$ cat config.mk
export PLATFORM = ihp-sg13g2
export DESIGN_NAME = hazard_ctrl_flat
export DESIGN_NICKNAME = d
export VERILOG_FILES = /design/src/rtl/hazard_ctrl_if.sv /design/src/rtl/hazard_ctrl.sv /design/src/flat_wrapper.sv
export SDC_FILE = /design/constraint.sdc
export NUM_CORES = 1
export LEC_CHECK = 0
export BUFFER_PORTS_ARGS = -buffer_cell sg13g2_buf_4
export CORE_AREA = 20 20 83 86
export DETAILED_ROUTE_END_ITERATION = 16
export DIE_AREA = 0 0 103 106
export SLEW_MARGIN = 20
export SYNTH_ARGS = -nofsm -noshare
export SYNTH_HDL_FRONTEND = slang
export SYNTH_SLANG_ARGS = --single-unit
$ cat constraint.sdc
create_clock -name Clock -period 1.1 [get_ports Clock]
set_input_delay 0.165 -clock Clock [delete_from_list [all_inputs] [get_ports Clock]]
set_output_delay 0.165 -clock Clock [all_outputs]
set_load 0.01 [all_outputs]
$ cat src/rtl/hazard_ctrl_if.sv
// Decode/execute hazard signals between the pipeline (master) and hazard_ctrl (slave).
interface hazard_ctrl_if;
    logic [4:0] IdRsAddr;
    logic [4:0] IdRtAddr;
    logic       IdUsesRt;
    logic       IdMULOp;
    logic       IdJump;
    logic       ExMemRead;
    logic [4:0] ExRAddr;
    logic       ExBranchTaken;
    logic       PCWrite;
    logic       IFIDWrite;
    logic       IFIDFlush;
    logic       IDEXBubble;
    logic       MulBusy;
    logic       MulDone;

    modport master (
        output IdRsAddr, IdRtAddr, IdUsesRt, IdMULOp, IdJump,
        output ExMemRead, ExRAddr, ExBranchTaken,
        input  PCWrite, IFIDWrite, IFIDFlush, IDEXBubble, MulBusy, MulDone
    );

    modport slave (
        input  IdRsAddr, IdRtAddr, IdUsesRt, IdMULOp, IdJump,
        input  ExMemRead, ExRAddr, ExBranchTaken,
        output PCWrite, IFIDWrite, IFIDFlush, IDEXBubble, MulBusy, MulDone
    );
endinterface

$ cat src/rtl/hazard_ctrl.sv
// Decode-stage interlock: load-use stall, multi-cycle multiply hold, branch/jump flush.
// Define HAZARD_PERF_EN to add the 32-bit StallCycles performance counter port.
//
// state    | meaning
// IDLE     | normal flow; hazards and flushes resolved combinationally
// MUL_BUSY | multiply occupies execute; decode held, bubbles inserted
module hazard_ctrl #(
    parameter int MUL_CYCLES = 4
) (
    input  logic         Clock,
    input  logic         nReset,
    hazard_ctrl_if.slave bus
`ifdef HAZARD_PERF_EN
    ,
    output logic [31:0]  StallCycles
`endif
);

    typedef enum logic [0:0] {
        IDLE     = 1'b0,
        MUL_BUSY = 1'b1
    } state_t;

    localparam logic [3:0] MUL_LOAD = 4'(MUL_CYCLES - 1);

    state_t     state;
    logic [3:0] mul_cnt;
    logic       mul_busy;
    logic       mul_done;

    logic load_hazard;
    logic mul_issue;
    logic pc_write;
    logic ifid_write;
    logic ifid_flush;
    logic idex_bubble;

    assign load_hazard = bus.ExMemRead && (bus.ExRAddr != 5'd0) &&
                         ((bus.ExRAddr == bus.IdRsAddr) ||
                          (bus.IdUsesRt && (bus.ExRAddr == bus.IdRtAddr)));

    // A multiply only issues when nothing of higher priority claims the cycle.
    assign mul_issue = (state == IDLE) && bus.IdMULOp && !bus.ExBranchTaken &&
                       !load_hazard && !bus.IdJump;

    always_comb begin
        pc_write    = 1'b1;
        ifid_write  = 1'b1;
        ifid_flush  = 1'b0;
        idex_bubble = 1'b0;
        if (state == MUL_BUSY) begin
            pc_write    = 1'b0;
            ifid_write  = 1'b0;
            idex_bubble = 1'b1;
        end else if (bus.ExBranchTaken) begin
            ifid_flush  = 1'b1;
            idex_bubble = 1'b1;
        end else if (load_hazard) begin
            pc_write    = 1'b0;
            ifid_write  = 1'b0;
            idex_bubble = 1'b1;
        end else if (bus.IdJump) begin
            ifid_flush  = 1'b1;
        end
    end

    always_ff @(posedge Clock or negedge nReset) begin
        if (!nReset) begin
            state    <= IDLE;
            mul_cnt  <= 4'd0;
            mul_busy <= 1'b0;
            mul_done <= 1'b0;
        end else begin
            case (state)
                IDLE: begin
                    if (mul_issue) begin
                        state    <= MUL_BUSY;
                        mul_cnt  <= MUL_LOAD;
                        mul_busy <= 1'b1;
                        mul_done <= (MUL_LOAD == 4'd1);
                    end
                end
                MUL_BUSY: begin
                    if (mul_cnt == 4'd1) begin
                        state    <= IDLE;
                        mul_cnt  <= 4'd0;
                        mul_busy <= 1'b0;
                        mul_done <= 1'b0;
                    end else begin
                        mul_cnt  <= mul_cnt - 4'd1;
                        mul_done <= (mul_cnt == 4'd2);
                    end
                end
                default: begin
                    state    <= IDLE;
                    mul_cnt  <= 4'd0;
                    mul_busy <= 1'b0;
                    mul_done <= 1'b0;
                end
            endcase
        end
    end

    assign bus.PCWrite    = pc_write;
    assign bus.IFIDWrite  = ifid_write;
    assign bus.IFIDFlush  = ifid_flush;
    assign bus.IDEXBubble = idex_bubble;
    assign bus.MulBusy    = mul_busy;
    assign bus.MulDone    = mul_done;

`ifdef HAZARD_PERF_EN
    logic [31:0] stall_cycles;

    always_ff @(posedge Clock or negedge nReset) begin
        if (!nReset) begin
            stall_cycles <= 32'd0;
        end else if (!pc_write) begin
            stall_cycles <= stall_cycles + 32'd1;
        end
    end

    assign StallCycles = stall_cycles;
`endif

endmodule

$ cat src/flat_wrapper.sv
// flat-port wrapper written by rule: the top's interface ports become plain ports
module hazard_ctrl_flat 
#(
    parameter int MUL_CYCLES = 4
)
  (Clock, nReset, bus_IdRsAddr, bus_IdRtAddr, bus_IdUsesRt, bus_IdMULOp, bus_IdJump, bus_ExMemRead, bus_ExRAddr, bus_ExBranchTaken, bus_PCWrite, bus_IFIDWrite, bus_IFIDFlush, bus_IDEXBubble, bus_MulBusy, bus_MulDone);
  hazard_ctrl_if bus_i ();
  input  logic Clock;
  input  logic nReset;
  input wire logic [$bits(bus_i.IdRsAddr)-1:0] bus_IdRsAddr;
  input wire logic [$bits(bus_i.IdRtAddr)-1:0] bus_IdRtAddr;
  input wire logic [$bits(bus_i.IdUsesRt)-1:0] bus_IdUsesRt;
  input wire logic [$bits(bus_i.IdMULOp)-1:0] bus_IdMULOp;
  input wire logic [$bits(bus_i.IdJump)-1:0] bus_IdJump;
  input wire logic [$bits(bus_i.ExMemRead)-1:0] bus_ExMemRead;
  input wire logic [$bits(bus_i.ExRAddr)-1:0] bus_ExRAddr;
  input wire logic [$bits(bus_i.ExBranchTaken)-1:0] bus_ExBranchTaken;
  output wire logic [$bits(bus_i.PCWrite)-1:0] bus_PCWrite;
  output wire logic [$bits(bus_i.IFIDWrite)-1:0] bus_IFIDWrite;
  output wire logic [$bits(bus_i.IFIDFlush)-1:0] bus_IFIDFlush;
  output wire logic [$bits(bus_i.IDEXBubble)-1:0] bus_IDEXBubble;
  output wire logic [$bits(bus_i.MulBusy)-1:0] bus_MulBusy;
  output wire logic [$bits(bus_i.MulDone)-1:0] bus_MulDone;
  assign bus_i.IdRsAddr = bus_IdRsAddr;
  assign bus_i.IdRtAddr = bus_IdRtAddr;
  assign bus_i.IdUsesRt = bus_IdUsesRt;
  assign bus_i.IdMULOp = bus_IdMULOp;
  assign bus_i.IdJump = bus_IdJump;
  assign bus_i.ExMemRead = bus_ExMemRead;
  assign bus_i.ExRAddr = bus_ExRAddr;
  assign bus_i.ExBranchTaken = bus_ExBranchTaken;
  assign bus_PCWrite = bus_i.PCWrite;
  assign bus_IFIDWrite = bus_i.IFIDWrite;
  assign bus_IFIDFlush = bus_i.IFIDFlush;
  assign bus_IDEXBubble = bus_i.IDEXBubble;
  assign bus_MulBusy = bus_i.MulBusy;
  assign bus_MulDone = bus_i.MulDone;
  hazard_ctrl #(.MUL_CYCLES(MUL_CYCLES)) u_core (.Clock(Clock), .nReset(nReset), .bus(bus_i));
endmodule
==> results_dict.tcl, run 1 <==
set metrics [dict create \
    slew_viol_final 0 \
    netlist_area_um2 916.3 \
    grt_pass1_wl_um 3520 \
    clockPowerShare 0.103 \
    ys_top_cells_by_area "dfrbpq_1 37%, xor2_1 16%, o21ai_1 6.9%" \
    highest_layer "Metal3" \
    yosys.area.top_type "dfrbpq_1" \
    grt_pass1_vias 542 \
    metal3_length_um 952 \
    htreeDepth 1 \
    initial_core_util 0.2428 \
    drv_fanout 0 \
    min_period_ns 1.073 \
    cts_made_buffers 3 \
    worstMarginPinSlew_ns 0.1657 \
    area_growth_pct 60.99 \
    cts.sinks 7 \
    fmax_mhz 932.0 \
    io_pins 28 \
    internal_power_mw 0.8140 \
    worstPathMaxFanout 3 \
    fp.dieArea_um2 10920 \
    synthesis.nets 85 \
    dp_slack_ns -0.01404 \
    synth.area.mux_share 0 \
    routed_wirelength_um 2262 \
    synth_comb_area_leader "simple AND/OR/NAND/NOR gates" \
    fillCellCount 242 \
    worst_slack_ns 0.02700 \
    hold_violations 0 \
    multi_input_area_um2 551.6 \
    min_period_over_period 0.9755 \
    startpoint_type "input port" \
    wire_per_inst_um 22.62 \
    hold_path.class "input port to async pin" \
    vias_per_cell 5.010 \
    maxCapViolCount 0 \
    place_congestion 0.5552 \
    cts_tree "done" \
    grt_setup_unrepaired "yes" \
    drt-metal2-wl_um 1309 \
    first_pass_iters 2 \
    gr-total-overflow 0 \
    clk_latency_ns 0.15 \
    grt_usage 0.03054 \
    synth_compound_area_frac 0.1346 \
    crit_type "input port to primary output" \
    cts_root_buf "buf_2" \
    dr_total_vias 501 \
    r2r_slack_ns 0.25 \
    vdd_ir_drop_max_mv 2.485 \
    n_tap_cell 0 \
    grt_max_degree 9 \
    syn_area_per_cell_um2 14.54 \
    mostFrequentLayoutCell "buf_4" \
    required_ns 0.94 \
    arrival_ns 0.91 \
    power_mw 1.116 \
    ys_seq_area_frac 0.3743 \
    seq_power_share 0.514 \
    final_cell_mix "23 x buf_4, 10 x xor2_1, 7 x o21ai_1, 7 x buf_1, 7 x dfrbpq_1" \
    switching_share 0.2703 \
    cts.hold.buffers_added 0 \
    ys_types 22 \
    placed_area_um2 1332 \
    pwr-share-comb 0.383 \
    drive_gt1_frac 0.3500 \
    die_x_um 103 \
    coreArea_um2 3774 \
    skew_ns 0.001852 \
    p_leak_nw 155.7 \
    synth_cells 63 \
    antenna_found_initial 0 \
    power_switching_mw 0.3016 \
    antennaDiodeCount 0 \
    port_buffers 27 \
    tns_ns 0 \
    dp_hpwl_um 1929 \
    synth_top_cell_area_share 0.3743 \
    ys_seq_elements 7 \
    seqCellArea_um2 342.9 \
    rows 16 \
    clk_pin_slew_ns 0.05 \
    die_y_um 106 \
    drc_errors 0 \
    drt_iter0_drc 14 \
    clk_path_buf_depth 2 \
    final_cell_area_um2 1475 \
    critPathCaptureType "primary output" \
    setup_viol_count_final 0 \
    status "finished, final reports clean" \
    ant_nets 0 \
    ys_warn_count 1 \
    synth-simple-area-share 0.2832 \
    layout.nets 123 \
    relSlewSlack 0.9339 \
    p_per_area_nw_per_um2 756.4 \
    synthXorXnorAreaFrac 0.1743 \
    wl_metal4_um 0 \
]
## sequential cells by signal, indices dropped and copies added (netlist names)
signal and count:
u_core.bus.MulDone 1, u_core.state 1, u_core.mul_cnt 4, u_core.bus.MulBusy 1
## final cells by class
cell class,count,area share
flip-flops and latches,7,0.2325
inverters,3,0.01107
clock buffers,3,0.01845
clock inverters,1,0.003690
multi-input cells,51,0.3739
repair buffers,35,0.3604
## critical path: stages
cell     delay [ns]
buf_4          0.07
or4_1          0.20
o21ai_1        0.17
nor2_2         0.09
or3_1          0.14
buf_4          0.08
## cell usage after synthesis
cell type and n:
and2_1 4, nor3_2 1, nand2_1 4, nand2b_1 2, nor3_1 1, a22oi_1 1
inv_1 3, nor2b_1 1, or3_1 1, nor4_1 1, a21oi_1 4, nor2_1 7
o21ai_1 7, or4_1 1, dfrbpq_1 7, a21o_1 1, buf_1 2, nand3b_1 1
nand3_1 2, xnor2_1 1, xor2_1 10, nor4_2 1
## metrics by stage
step | utilization | cells | hold WS, ns
floorplan | - | 63 | 0.2620
global placement | 0.3529 | 93 | 0.2950
detailed placement | 0.3529 | 93 | 0.2995
CTS | 0.3635 | 98 | 0.2214
global route | 0.3909 | 100 | 0.2107
finish | 0.3909 | 100 | 0.2227
## power by group through the flow
stage | logic (mW) | registers, mW | clock network [mW]
detailed placement | 0.411 | 0.581 | 0
global route | 0.465 | 0.590 | 0.133
global placement | 0.402 | 0.578 | 0
CTS | 0.413 | 0.577 | 0.119
finish | 0.427 | 0.573 | 0.115
floorplan | 0.222 | 0.558 | 0
## cells by family (layout without fill, tap and decap cells)
logic type             Yosys count  in the layout
XOR/XNOR                        11             11
flip-flops                       7              7
AND/OR/NAND/NOR                 27             27
buffers and inverters            5             42
AO/OA/AOI/OAI                   13             13
## routing by layer
layer / up-vias / track usage
Metal1: 294 / -
Metal2: 207 / 0.08414
Metal3: 0 / 0.04411
Metal4: 0 / 0
Metal5: - / 0
## timing repair
action | CTS | global route
pin swaps | 1 | 7
gates resized for setup | 0 | 8
setup buffers | 1 | 2
endpoints found under the setup margin | 2 | 4
endpoints found under the hold margin | 0 | 0
cloned | 0 | 0
## worst paths after layout
check                                                from                             end  cells after the start
setup reg to reg            u_core.mul_cnt[0]$_DFFE_PN0P_   u_core.mul_cnt[3]$_DFFE_PN0P_                      5
setup / recovery                           bus_ExRAddr[2]                  bus_IDEXBubble                      6
max in group asynchronous                          nReset   u_core.mul_cnt[3]$_DFFE_PN0P_                      1
hold reg to reg            u_core.bus.MulBusy$_DFFE_PN0P_  u_core.bus.MulBusy$_DFFE_PN0P_                      2
hold / removal                                     nReset   u_core.mul_cnt[1]$_DFFE_PN0P_                      1
min in group Clock                      bus_ExBranchTaken   u_core.mul_cnt[0]$_DFFE_PN0P_                      4
Note: power is estimated with default switching activity, not from simulation.
==> run 2, diff against run 1 <==
==> constraint.sdc (replaced) <==
create_clock -name Clock -period 1.1 [get_ports Clock]
set_input_delay 0.055 -clock Clock [delete_from_list [all_inputs] [get_ports Clock]]
set_output_delay 0.055 -clock Clock [all_outputs]
set_load 0.01 [all_outputs]
==> run 2 against run 1 <==
Total power decreased by 2.5%. Hold slack lost 0.11 ns. Die area unchanged. Flip-flop and latch count is the same. Clock power is essentially flat. Final cell count decreased by 7.0%. Global-route usage down 0.096 points. Final area is 9.6% lower. Combinational power fell by 5.9%. Critical endpoint is now bus_IFIDWrite. Non-clock buffer count fell by 7. Highest routed layer is now Metal4. Count of clock-buffer cells in the layout stayed put.
==> results_dict.tcl, run 2 (synthesis gave the netlist of run 1 again) <==
set metrics [dict create \
    status "finished, final reports clean" \
    drv_fanout 0 \
    worst_slack_ns 0.1783 \
    seqCellArea_um2 342.9 \
    clk_pin_slew_ns 0.05 \
    final_cell_mix "27 x buf_4, 10 x xor2_1, 7 x o21ai_1, 7 x nor2_1, 7 x dfrbpq_1" \
    ant_nets 0 \
    coreArea_um2 3774 \
    final_util 0.3534 \
    grt_usage 0.02957 \
    dr_total_vias 479 \
    metal3_length_um 918 \
    grt_pass1_wl_um 3456 \
    critPathCaptureType "primary output" \
    grt_setup_unrepaired "no" \
    grt_max_degree 8 \
    fillCellCount 257 \
    arrival_ns 0.87 \
    clk_latency_ns 0.15 \
    port_buffers 27 \
    antennaDiodeCount 0 \
    cts_setup_buffers 0 \
    finalNonFillerCells 93 \
    die_x_um 103 \
    n_tap_cell 0 \
    required_ns 1.04 \
    drt-metal2-wl_um 1187 \
    cts_tree "done" \
    final_cell_area_um2 1334 \
    wl_metal4_um 15 \
    power_mw 1.088 \
    min_period_ns 0.9217 \
    dp_hpwl_um 1869 \
    setup_viol_count_final 0 \
    multi_input_area_um2 542.5 \
    first_pass_iters 4 \
    clk_path_buf_depth 2 \
    placed_area_um2 1301 \
    worstMarginPinSlew_ns 0.2133 \
    fmax_mhz 1085 \
    cts_made_buffers 3 \
    hold_violations 0 \
    dp.cells 89 \
    slew_viol_final 0 \
    wire_per_inst_um 22.82 \
    vias_per_cell 5.151 \
    fp.dieArea_um2 10920 \
    drive_gt1_frac 0.3441 \
    drc_errors 0 \
    initial_core_util 0.2428 \
    cts_repair_resize_count 0 \
    highest_layer "Metal4" \
    p_leak_nw 160.2 \
    rows 16 \
    hold_path.class "input port to async pin" \
    antenna_found_initial 0 \
    startpoint_type "input port" \
    tns_ns 0 \
    crit_type "input port to primary output" \
    dp_slack_ns 0.1145 \
    critPathLaunch "bus_ExRAddr[3]" \
    gr-total-overflow 0 \
    layout.nets 116 \
    maxCapViolCount 0 \
    routed_wirelength_um 2122 \
    cts.hold.buffers_added 0 \
    skew_ns 0.003865 \
    min_period_over_period 0.8379 \
    worstPathMaxFanout 4 \
    htreeDepth 1 \
    drt_iter0_drc 20 \
    relSlewSlack 0.9149 \
    place_congestion 0.5547 \
    area_growth_pct 45.54 \
    largest_reg_flops 4 \
    hold_ws_ns 0.1107 \
    p_per_area_nw_per_um2 815.8 \
    die_y_um 106 \
    mostFrequentLayoutCell "buf_4" \
    grt_pass1_vias 560 \
    r2r_start "u_core.mul_cnt[0]$_DFFE_PN0P_" \
    cts.sinks 7 \
    io_pins 28 \
    cts_root_buf "buf_2" \
    vdd_ir_drop_max_mv 3.024 \
    largest-register "u_core.mul_cnt" \
]
run 2: cell count changes in the layout (fill, tap and decap cells not counted), moves of 2 or more:
cell	change
buf_1	-6
buf_4	+4
buf_16	-2
buf_8	-2
run 2: critical path, stage by stage:
cell and delay, ns:
buf_4 0.06, or4_1 0.21, o21ai_1 0.19, nor2_1 0.10, a21oi_1 0.12, buf_4 0.13
run 2: final timing paths:
kind / endpoint / slack [ns] / depth (start not counted)
min: u_core.mul_cnt[1]$_DFFE_PN0P_ / 0.11 / 1
min in group Clock: u_core.mul_cnt[0]$_DFFE_PN0P_ / 0.16 / 4
max in group asynchronous: u_core.mul_cnt[2]$_DFFE_PN0P_ / 0.97 / 1
min reg2reg: u_core.bus.MulBusy$_DFFE_PN0P_ / 0.32 / 2
max reg2reg: u_core.mul_cnt[3]$_DFFE_PN0P_ / 0.24 / 5
max: bus_IFIDWrite / 0.18 / 6
run 2: power by group:
part	switching [mW]	internal [mW]
combinational	0.170	0.232
clock	0.0572	0.0565
sequential	0.0702	0.502
run 2: metal layers:
metal | vias to the layer above | GRT usage
Metal2 | 200 | 0.08046
Metal4 | 0 | 0
Metal1 | 277 | -
Metal3 | 2 | 0.04345
Metal5 | - | 0
run 2: layout make-up:
type | count | share of cell area
Clock inverter | 1 | 0.004082
Clock buffer | 3 | 0.02041
Sequential cell | 7 | 0.2571
Inverter | 3 | 0.01224
Multi-Input combinational cell | 51 | 0.4068
Timing Repair Buffer | 28 | 0.2993
